--- config.mk ---
export PLATFORM = ihp-sg13g2
export DESIGN_NAME = usrt_frame_cntr
export DESIGN_NICKNAME = d
export VERILOG_FILES = /design/src/rtl/usrt_pkg.sv /design/src/rtl/usrt_en_edge.sv /design/src/rtl/usrt_frame_cntr.sv
export SDC_FILE = /design/constraint.sdc
export NUM_CORES = 1
export LEC_CHECK = 0
export BUFFER_PORTS_ARGS = -buffer_cell sg13g2_buf_2
export CAP_MARGIN = 0
export CELL_PAD_IN_SITES_DETAIL_PLACEMENT = 1
export CELL_PAD_IN_SITES_GLOBAL_PLACEMENT = 1
export CORE_AREA = 18 18 92 113
export DETAILED_ROUTE_END_ITERATION = 7
export DIE_AREA = 0 0 110 131
export GPL_TIMING_DRIVEN = 0
export PLACE_DENSITY = 0.74
export SYNTH_ARGS = -nofsm -noshare
export SYNTH_HDL_FRONTEND = slang
export SYNTH_SLANG_ARGS = --single-unit
export TNS_END_PERCENT = 10
--- constraint.sdc ---
create_clock -name clk -period 1.2 [get_ports clk]
set_clock_uncertainty 0.05 [all_clocks]
set_input_delay 0.24 -clock clk [delete_from_list [all_inputs] [get_ports clk]]
set_output_delay 0.24 -clock clk [all_outputs]
set_load 0.01 [all_outputs]
--- src/rtl/usrt_pkg.sv ---
// +--------------------------------------------------------------------+
// | usrt_pkg : shared phase encodings and frame-length helper (rev 1.0) |
// +--------------------------------------------------------------------+
`default_nettype none

package usrt_pkg;

    localparam int unsigned USRT_DATA_MAX_DEF = 16;

    typedef logic [2:0] usrt_phase_t;

    localparam logic [2:0] PH_IDLE   = 3'd0;
    localparam logic [2:0] PH_START  = 3'd1;
    localparam logic [2:0] PH_DATA   = 3'd2;
    localparam logic [2:0] PH_PARITY = 3'd3;
    localparam logic [2:0] PH_STOP   = 3'd4;

    // Total bits in a frame; dl must already be clamped to 1..DATA_MAX.
    function automatic logic [7:0] usrt_frame_len(
        input logic [7:0] dl,
        input logic       par,
        input logic       two_stop
    );
        return 8'd1 + dl + {7'd0, par} + (two_stop ? 8'd2 : 8'd1);
    endfunction

endpackage

`default_nettype wire

--- src/rtl/usrt_en_edge.sv ---
// +--------------------------------------------------------------------+
// | usrt_en_edge : bit-rate enable edge/level qualifier       (rev 1.0) |
// +--------------------------------------------------------------------+
`default_nettype none

module usrt_en_edge #(
    parameter int EN_EDGE = 1
) (
    input  logic clk,
    input  logic rst,
    input  logic en_usrt_i,
    output logic en_qual_o
);

    logic en_q;

    // Tracks en_usrt unconditionally, so an edge seen while paused is consumed.
    always_ff @(posedge clk) begin
        if (!rst) begin
            en_q <= 1'b0;
        end else begin
            en_q <= en_usrt_i;
        end
    end

    assign en_qual_o = (EN_EDGE != 0) ? (en_usrt_i & ~en_q) : en_usrt_i;

endmodule

`default_nettype wire

--- src/rtl/usrt_frame_cntr.sv ---
// +--------------------------------------------------------------------+
// | usrt_frame_cntr : USRT frame bit counter with phase output (rev 1.0)|
// +--------------------------------------------------------------------+
`default_nettype none

module usrt_frame_cntr
    import usrt_pkg::*;
#(
    parameter int DATA_MAX = USRT_DATA_MAX_DEF,
    parameter int EN_EDGE  = 1,
    parameter int CW       = $clog2(DATA_MAX + 5)
) (
    input  logic                            clk,
    input  logic                            rst,
    input  logic                            START,
    input  logic                            abort,
    input  logic [$clog2(DATA_MAX+1)-1:0]   data_len,
    input  logic                            par_en,
    input  logic                            stop2,
    input  logic                            en_usrt,
    input  logic                            RTS,
    output logic [CW-1:0]                   cout,
    output logic [2:0]                      phase,
    output logic                            busy,
    output logic                            max
);

    localparam int DLW = $clog2(DATA_MAX + 1);

    usrt_phase_t   state_q, state_d;
    logic [CW-1:0] cout_q,  cout_d;
    logic [CW-1:0] dl_q,    dl_d;
    logic [CW-1:0] last_q,  last_d;
    logic          par_q,   par_d;
    logic          busy_q,  busy_d;
    logic          max_q,   max_d;

    logic          en_qual;
    logic          adv;
    logic          load;
    logic [DLW-1:0] dl_clamped;

    usrt_en_edge #(
        .EN_EDGE (EN_EDGE)
    ) u_en_edge (
        .clk       (clk),
        .rst       (rst),
        .en_usrt_i (en_usrt),
        .en_qual_o (en_qual)
    );

    assign adv = en_qual & RTS & busy_q;

    always_comb begin
        dl_clamped = data_len;
        if (data_len == '0) begin
            dl_clamped = DLW'(1);
        end else if (int'(data_len) > DATA_MAX) begin
            dl_clamped = DLW'(DATA_MAX);
        end
    end

    always_comb begin
        state_d = state_q;
        cout_d  = cout_q;
        dl_d    = dl_q;
        last_d  = last_q;
        par_d   = par_q;
        busy_d  = busy_q;
        max_d   = 1'b0;
        load    = 1'b0;

        if (abort) begin
            state_d = PH_IDLE;
            cout_d  = '0;
            busy_d  = 1'b0;
        end else begin
            case (state_q)
                PH_IDLE: begin
                    load = START;
                end
                PH_START: begin
                    if (adv) begin
                        state_d = PH_DATA;
                        cout_d  = CW'(1);
                    end
                end
                PH_DATA: begin
                    if (adv) begin
                        cout_d = cout_q + CW'(1);
                        // Data bits occupy indices 1..dl.
                        if (cout_q == dl_q) begin
                            state_d = par_q ? PH_PARITY : PH_STOP;
                        end
                    end
                end
                PH_PARITY: begin
                    if (adv) begin
                        state_d = PH_STOP;
                        cout_d  = cout_q + CW'(1);
                    end
                end
                PH_STOP: begin
                    if (adv) begin
                        if (cout_q < last_q) begin
                            cout_d = cout_q + CW'(1);
                        end else begin
                            max_d = 1'b1;
                            if (START) begin
                                load = 1'b1;
                            end else begin
                                state_d = PH_IDLE;
                                cout_d  = '0;
                                busy_d  = 1'b0;
                            end
                        end
                    end
                end
                default: begin
                    state_d = PH_IDLE;
                    cout_d  = '0;
                    busy_d  = 1'b0;
                end
            endcase
        end

        if (load) begin
            state_d = PH_START;
            cout_d  = '0;
            busy_d  = 1'b1;
            dl_d    = CW'(dl_clamped);
            par_d   = par_en;
            last_d  = CW'(usrt_frame_len(8'(dl_clamped), par_en, stop2) - 8'd1);
        end
    end

    always_ff @(posedge clk) begin
        if (!rst) begin
            state_q <= PH_IDLE;
            cout_q  <= '0;
            dl_q    <= '0;
            last_q  <= '0;
            par_q   <= 1'b0;
            busy_q  <= 1'b0;
            max_q   <= 1'b0;
        end else begin
            state_q <= state_d;
            cout_q  <= cout_d;
            dl_q    <= dl_d;
            last_q  <= last_d;
            par_q   <= par_d;
            busy_q  <= busy_d;
            max_q   <= max_d;
        end
    end

    assign cout  = cout_q;
    assign phase = state_q;
    assign busy  = busy_q;
    assign max   = max_q;

endmodule

`default_nettype wire

==> run_summary.xml, run 1 <==
<?xml version="1.0" encoding="UTF-8"?>
<metrics>
  <group name="floorplanning">
    <metric name="die_width" unit="um">110</metric>
    <metric name="initial_core_util" unit="%">39.62</metric>
    <metric name="die_footprint" unit="sq um">14410</metric>
    <metric name="floorplan.io_pins" unit="">23</metric>
    <metric name="placeableCoreArea" unit="sq um">6662</metric>
    <metric name="standard_cell_rows" unit="">24</metric>
    <metric name="n_tap_cell" unit="">0</metric>
    <metric name="die_height" unit="um">131</metric>
  </group>
  <group name="worst_setup_path">
    <metric name="crit_path_end_kind" unit="">register</metric>
    <metric name="worstReg2RegStart" unit="">cout[0]</metric>
    <metric name="critPathRequiredTime" unit="ns">1.23</metric>
    <metric name="worst-setup-path-type" unit="">reg2reg</metric>
    <metric name="crit-reg2reg-capture" unit="">par_q</metric>
    <metric name="timing.critical_path.arrival" unit="ns">1.40</metric>
    <metric name="startpoint_type" unit="">register</metric>
    <metric name="r2r_cells" unit="">8</metric>
    <metric name="setup.reg_to_reg.worst_slack" unit="ns">-0.17</metric>
    <metric name="critical_path_peak_fanout" unit="">8</metric>
  </group>
  <group name="global_routing">
    <metric name="use_metal4" unit="%">0</metric>
    <metric name="first_pass_grt_wire_length" unit="um">8971</metric>
    <metric name="track_usage" unit="%">5.560</metric>
    <metric name="number_of_antenna_violations_at_the_first_check_in_global_routing" unit="">0</metric>
    <metric name="top_usage_layer" unit="">Metal2</metric>
    <metric name="grt_start_max_net_pins" unit="">9</metric>
    <metric name="overflow" unit="">0</metric>
    <metric name="via_count_of_the_first_global_routing_pass" unit="">1482</metric>
    <metric name="global_route.usage.metal3" unit="%">7.601</metric>
    <metric name="groute.layer.metal2.usage" unit="%">15.72</metric>
  </group>
  <group name="detailed_routing">
    <metric name="drc" unit="">0</metric>
    <metric name="postRouteAntennaNets" unit="">0</metric>
    <metric name="route.final.wire_length" unit="um">5511</metric>
    <metric name="drt-pass1-iter-count" unit="">4</metric>
    <metric name="drtIter0Drc" unit="">58</metric>
    <metric name="routed_wire_length_per_instance" unit="um">22.13</metric>
    <metric name="routed_via_density" unit="">5.635</metric>
    <metric name="vias" unit="">1403</metric>
  </group>
  <group name="clocking">
    <metric name="post_cts_hold_buffer_count" unit="">0</metric>
    <metric name="clock_tree.buffer_depth" unit="">2</metric>
    <metric name="cts_num_sinks" unit="">22</metric>
    <metric name="worst_setup_hold_path_clk_slew" unit="ns">0.04</metric>
    <metric name="cts_tree" unit="">built</metric>
    <metric name="numCtsBuffers" unit="">5</metric>
    <metric name="cts_max_level" unit="">2</metric>
    <metric name="clock_latency_on_the_worst_skew_pair" unit="ns">0.19</metric>
    <metric name="root_buffer" unit="">buf_4</metric>
  </group>
  <group name="timing">
    <metric name="drv_fanout" unit="">0</metric>
    <metric name="timing.final.max_slew_violations" unit="">0</metric>
    <metric name="fin_tns_setup" unit="ns">-2.414</metric>
    <metric name="timing.slew.headroom" unit="%">90.64</metric>
    <metric name="final_period_util" unit="%">113.8</metric>
    <metric name="setup_viol_count_final" unit="">19</metric>
    <metric name="setup_repair_after_global_routing_missed_its_margin" unit="">yes</metric>
    <metric name="final_hold_viol_count" unit="">0</metric>
    <metric name="timing.final.ws_setup" unit="ns">-0.1657</metric>
    <metric name="post-route-min-period" unit="ns">1.366</metric>
    <metric name="worstMarginPinSlew" unit="ns">0.2347</metric>
    <metric name="worst_slack_on_hold_paths" unit="ns">0.1572</metric>
    <metric name="fmax" unit="MHz">732.2</metric>
  </group>
  <group name="cells_and_area">
    <metric name="mostFrequentLayoutCell" unit="">buf_2</metric>
    <metric name="diodes" unit="">0</metric>
    <metric name="num-nets-final" unit="">262</metric>
    <metric name="cell_area_after_layout" unit="sq um">3308</metric>
    <metric name="synthToLayoutAreaGrowth" unit="%">25.29</metric>
    <metric name="share_of_final_layout_standard_cells_stronger_than_drive_strength_1" unit="%">20.08</metric>
    <metric name="layout_filler_cell_count" unit="">496</metric>
    <metric name="commonest_non_fill_non_tap_cells_in_the_layout" unit="">buf_2 (27), tiehi (22), dfrbpq_1 (19), inv_1 (17)</metric>
    <metric name="finish.cell_count_without_fillers" unit="">249</metric>
  </group>
  <group name="logic_synthesis">
    <metric name="synth.cell_area" unit="sq um">2640</metric>
    <metric name="mean_syn_cell_area" unit="sq um">14.43</metric>
    <metric name="share_of_synthesized_area_occupied_by_flip_flops_and_latches" unit="%">40.83</metric>
    <metric name="netlist_instances" unit="">183</metric>
    <metric name="yosysWarnings" unit="">1</metric>
    <metric name="synth-seq-cells" unit="">22</metric>
    <metric name="synth_cell_type_count" unit="">29</metric>
    <metric name="ys.flop_type" unit="">dfrbpq_1</metric>
  </group>
  <group name="min_path">
    <metric name="holdCritPathClass" unit="">in2reg</metric>
    <metric name="timing.hold.worst_endpoint" unit="">u_en_edge.en_q</metric>
    <metric name="hold-path-cell-count" unit="">2</metric>
    <metric name="hp-start" unit="">en_usrt</metric>
  </group>
  <group name="placed_design">
    <metric name="post-place-cells" unit="">232</metric>
    <metric name="placedInstanceArea" unit="sq um">3035</metric>
    <metric name="routabilityCongestion" unit="">0.4723</metric>
    <metric name="sum_of_net_half_perimeters_after_detailed_placement" unit="um">4264</metric>
    <metric name="placement.io_buffers" unit="">21</metric>
  </group>
  <group name="run_status">
    <metric name="failed_checks" unit="">setup timing</metric>
    <metric name="status" unit="">finished, violations left</metric>
  </group>
  <group name="pwr">
    <metric name="cellPowerDensity" unit="nW/um^2">458.8</metric>
    <metric name="worst_ir_drop_vdd" unit="mV">4.132</metric>
    <metric name="leakage" unit="uW">0.1976</metric>
  </group>
  <group name="flow_run">
    <metric name="cap_violations" unit="">0</metric>
  </group>
</metrics>
==> final cells by class <==
type                       count  area, sq um  share of cell area, %
multi-input combinational    138         1459                  44.10
inverter                      15        81.65                  2.468
sequential                    22         1083                  32.75
clock inverter                 2        10.89                 0.3291
timing repair buffer          39        391.9                  11.85
tie                           22        159.7                  4.827
buffer                         6        48.99                  1.481
clock buffer                   5        72.58                  2.194
==> power by group <==
group	switching [uW]	internal [uW]	total, uW
logic	90.9	81.7	173
registers	9.07	1020	1020
clock network	162	159	320
==> synthesized netlist by cell type, types with 3 or more instances <==
cell,number,share of area [%]
a21o_1,4,1.9
a21oi_1,11,3.8
a221oi_1,7,3.8
a22oi_1,5,2.1
and2_1,5,1.7
and4_1,3,1.6
buf_1,3,0.82
buf_2,3,1.0
dfrbpq_1,22,41
inv_1,15,3.1
mux2_1,3,2.1
nand2_1,12,3.3
nand2b_1,14,4.8
nand3_1,9,3.1
nor2_1,15,4.1
nor2b_1,7,2.4
nor3_1,5,1.7
nor4_1,4,1.6
o21ai_1,13,4.5
or2_1,3,1.0
or3_1,4,1.9
xnor2_1,3,1.6
xor2_1,6,3.3
==> registers in the layout (all words and copies together) (netlist names) <==
signal          flops
busy                1
max                 1
dl_q                5
last_q              5
u_en_edge.en_q      1
cout                5
par_q               1
phase               3
==> worst max-delay path, stage by stage, from the launching register on <==
cell and delay, ns:
dfrbpq_2 0.20, nand2b_1 0.11, a221oi_1 0.20, a221oi_1 0.14, o21ai_1 0.14, buf_2 0.13
buf_8 0.09, mux2_1 0.15, and2_1 0.07
==> how the worst max path moves through the flow <==
| stage | from | endpoint | slack (ns) |
|---|---|---|---|
| 2_1_floorplan | cout[0] | cout[0] | -0.09 |
| 3_3_place_gp | cout[0] | cout[0] | -0.28 |
| 3_5_place_dp | cout[0] | par_q | -0.55 |
| 4_1_cts | cout[0] | dl_q[1] | -0.24 |
| 5_1_grt | cout[0] | cout[3] | -0.27 |
| 6_report | cout[0] | par_q | -0.17 |
==> metal layers <==
layer | wire, um | share of wire [%] | vias to the layer above
Metal1 | - | - | 768
Metal2 | 3309 | 60 | 606
Metal3 | 2040 | 37 | 29
Metal4 | 161 | 2.9 | 0
Metal5 | 0 | 0 | -
==> cell families (layout without fill, tap and decap cells) <==
| family | after synthesis | count (layout) | synth area share [%] |
|---|---|---|---|
| muxes | 3 | 3 | 2.062 |
| AOI/OAI and AO/OA | 41 | 41 | 16.63 |
| xor gates and xnor gates | 9 | 9 | 4.949 |
| DFF | 22 | 22 | 40.83 |
| other | 1 | 22 | 0.2749 |
| and+or+nand+nor | 85 | 85 | 29.42 |
| buffers and inverters | 22 | 67 | 5.842 |
==> through the flow <==
stage,power (uW),utilization (%),setup WS (ns)
2_1_floorplan,1129,-,-0.09038
3_3_place_gp,1173,44.80,-0.2810
3_5_place_dp,1179,45.56,-0.5516
4_1_cts,1528,49.48,-0.2408
5_1_grt,1582,49.65,-0.2709
6_report,1518,49.65,-0.1657
==> timing repair <==
| item | CTS | global route |
|---|---|---|
| setup buffers | 10 | 2 |
| setup endpoints to repair | 21 | 21 |
| resized for setup | 20 | 9 |
| pin swaps | 14 | 10 |
(Power assumes the default switching activity.)
==> run 2: changes to the inputs <==
BUFFER_PORTS_ARGS = not set   (was -buffer_cell sg13g2_buf_2)
DONT_BUFFER_PORTS = 1   (was not set)
PLACE_DENSITY = 0.69   (was 0.74)
==> run 2 against run 1 <==
Compared with the run above:
- die area did not move
- largest power group unchanged
- the run still ends with setup timing unresolved
- critical path type unchanged
- cell count fell by 7.6%
- clock power increased by 2%
- register-to-register slack got worse by 0.11 ns
- critical endpoint is now cout[0]
- core utilization decreased by 2.9 points
- sequential share of layout area grew 2.1 points
==> run_summary.xml, run 2 (synthesis results as in run 1) <==
<?xml version="1.0" encoding="UTF-8"?>
<metrics>
  <group name="clocking">
    <metric name="numCtsBuffers" unit="">5</metric>
    <metric name="root_buffer" unit="">buf_4</metric>
    <metric name="cts_num_sinks" unit="">22</metric>
    <metric name="worst_setup_hold_path_clk_slew" unit="ns">0.05</metric>
    <metric name="clock_latency_on_the_worst_skew_pair" unit="ns">0.19</metric>
    <metric name="cts_tree" unit="">built</metric>
    <metric name="cts_max_level" unit="">2</metric>
    <metric name="clock_tree.buffer_depth" unit="">2</metric>
    <metric name="post_cts_hold_buffer_count" unit="">0</metric>
  </group>
  <group name="placed_design">
    <metric name="post-place-cells" unit="">211</metric>
    <metric name="placedInstanceArea" unit="sq um">2845</metric>
    <metric name="placement.io_buffers" unit="">0</metric>
    <metric name="pre_cts_ws" unit="ns">-0.5679</metric>
    <metric name="routabilityCongestion" unit="">0.4779</metric>
    <metric name="sum_of_net_half_perimeters_after_detailed_placement" unit="um">4489</metric>
  </group>
  <group name="pwr">
    <metric name="leakage" unit="uW">0.2120</metric>
    <metric name="cellPowerDensity" unit="nW/um^2">480.7</metric>
    <metric name="worst_ir_drop_vdd" unit="mV">3.196</metric>
  </group>
  <group name="floorplanning">
    <metric name="initial_core_util" unit="%">39.62</metric>
    <metric name="placeableCoreArea" unit="sq um">6662</metric>
    <metric name="n_tap_cell" unit="">0</metric>
    <metric name="die_width" unit="um">110</metric>
    <metric name="floorplan.io_pins" unit="">23</metric>
    <metric name="standard_cell_rows" unit="">24</metric>
    <metric name="die_height" unit="um">131</metric>
    <metric name="die_footprint" unit="sq um">14410</metric>
  </group>
  <group name="timing">
    <metric name="timing.final.max_slew_violations" unit="">0</metric>
    <metric name="timing.slew.headroom" unit="%">89.59</metric>
    <metric name="post-route-min-period" unit="ns">1.474</metric>
    <metric name="fmax" unit="MHz">678.6</metric>
    <metric name="final_hold_viol_count" unit="">0</metric>
    <metric name="setup_repair_after_global_routing_missed_its_margin" unit="">yes</metric>
    <metric name="final_period_util" unit="%">122.8</metric>
    <metric name="worstMarginPinSlew" unit="ns">0.2611</metric>
    <metric name="fin_tns_setup" unit="ns">-4.068</metric>
    <metric name="drv_fanout" unit="">0</metric>
    <metric name="setup_viol_count_final" unit="">21</metric>
    <metric name="timing.final.ws_setup" unit="ns">-0.2735</metric>
  </group>
  <group name="run_status">
    <metric name="status" unit="">finished, violations left</metric>
    <metric name="failed_checks" unit="">setup timing</metric>
  </group>
  <group name="cells_and_area">
    <metric name="num-nets-final" unit="">243</metric>
    <metric name="diodes" unit="">0</metric>
    <metric name="cell_area_after_layout" unit="sq um">3112</metric>
    <metric name="mostFrequentLayoutCell" unit="">tiehi</metric>
    <metric name="finish.cell_count_without_fillers" unit="">230</metric>
    <metric name="commonest_non_fill_non_tap_cells_in_the_layout" unit="">tiehi (22), dfrbpq_1 (19), inv_1 (17), buf_1 (15)</metric>
    <metric name="share_of_final_layout_standard_cells_stronger_than_drive_strength_1" unit="%">11.74</metric>
    <metric name="synthToLayoutAreaGrowth" unit="%">17.87</metric>
    <metric name="layout_filler_cell_count" unit="">481</metric>
  </group>
  <group name="worst_setup_path">
    <metric name="timing.critical_path.arrival" unit="ns">1.49</metric>
    <metric name="cp_common_cell" unit="">a221oi_1</metric>
    <metric name="crit_path_end_kind" unit="">register</metric>
    <metric name="worstPathCellList" unit="">buf_8 &gt; nand2b_1 &gt; a221oi_1 &gt; a221oi_1 &gt; buf_2 &gt; o21ai_1 &gt; a21o_2 &gt; and4_1</metric>
    <metric name="startpoint_type" unit="">register</metric>
    <metric name="highest_delay_cell_along_the_critical_path" unit="">dfrbpq_2</metric>
    <metric name="worst_path_largest_cell_delay" unit="ns">0.21</metric>
    <metric name="critical_path_peak_fanout" unit="">3</metric>
    <metric name="crit_family" unit="">compound AO/OA/AOI/OAI gates</metric>
    <metric name="critPathRequiredTime" unit="ns">1.22</metric>
    <metric name="worst-setup-path-type" unit="">reg2reg</metric>
    <metric name="timing.critical_path.buf_inv" unit="">2</metric>
  </group>
  <group name="global_routing">
    <metric name="overflow" unit="">0</metric>
    <metric name="track_usage" unit="%">5.753</metric>
    <metric name="via_count_of_the_first_global_routing_pass" unit="">1369</metric>
    <metric name="number_of_antenna_violations_at_the_first_check_in_global_routing" unit="">0</metric>
    <metric name="first_pass_grt_wire_length" unit="um">9208</metric>
    <metric name="grt_start_max_net_pins" unit="">9</metric>
  </group>
  <group name="min_path">
    <metric name="holdCritPathClass" unit="">in2reg</metric>
  </group>
  <group name="detailed_routing">
    <metric name="route.final.wire_length" unit="um">5713</metric>
    <metric name="routed_wire_length_per_instance" unit="um">24.84</metric>
    <metric name="routed_via_density" unit="">6.004</metric>
    <metric name="drc" unit="">0</metric>
    <metric name="postRouteAntennaNets" unit="">0</metric>
    <metric name="drtIter0Drc" unit="">96</metric>
    <metric name="drt-pass1-iter-count" unit="">4</metric>
    <metric name="vias" unit="">1381</metric>
  </group>
  <group name="flow_run">
    <metric name="cap_violations" unit="">0</metric>
  </group>
</metrics>
==> run 2: cell types whose count changed in the layout (fill, tap and decap cells not counted), sizes merged <==
cell,previous run,this run
buf,50,31
==> run 2: routing by layer <==
metal | share of wire [%] | wire (um) | track usage (%)
Metal2 | 58 | 3303 | 17.15
Metal3 | 36 | 2052 | 7.205
Metal5 | 0 | 0 | 0
Metal4 | 6.2 | 356 | 0
==> run 2: worst reg2reg max path, stage delays in order, from the launching register on <==
cell and delay (ns):
dfrbpq_2 0.21, buf_8 0.08, nand2b_1 0.09, a221oi_1 0.19, a221oi_1 0.14, buf_2 0.11, o21ai_1 0.16, a21o_2 0.17
and4_1 0.14
==> run 2: per-stage QoR <==
step                      hold slack [ns]  power [uW]  util (%)
final                             0.07610        1496     46.70
after global placement             0.2358        1149     41.94
after global routing              0.05422        1555     46.70
after floorplan                    0.2230        1129         -
after CTS                         0.06853        1499     46.70
after detailed placement           0.2425        1158     42.70
==> run 2: what timing repair did <==
action | CTS | global route
gates resized for setup | 20 | 5
setup buffers | 9 | 4
pin swaps | 13 | 7
endpoints found under the setup margin | 21 | 21
==> run 2: final timing paths <==
check / startpoint / to / slack, ns / cells past startpoint
worst min-delay path: en_usrt / u_en_edge.en_q / 0.08 / 1
worst min register to register: last_q[2] / last_q[2] / 0.25 / 2
worst max-delay path: cout[0] / cout[0] / -0.27 / 8
worst max register to register: cout[0] / cout[0] / -0.27 / 8
==> run 2: power by group <==
part,internal [uW],switching (uW)
sequential,1020,10.2
clock,159,166
combinational,67.1,78.3
==> run 2: cell type report <==
cell class	instances	area, sq um	area share (%)
tie cells	22	159.7	5.131
repair buffers	19	194.1	6.239
clock buffers	5	72.58	2.332
inverters	15	81.65	2.624
multi-input cells	138	1437	46.18
plain buffers	7	72.58	2.332
flip-flops and latches	22	1083	34.81
clock inverters	2	10.89	0.3499
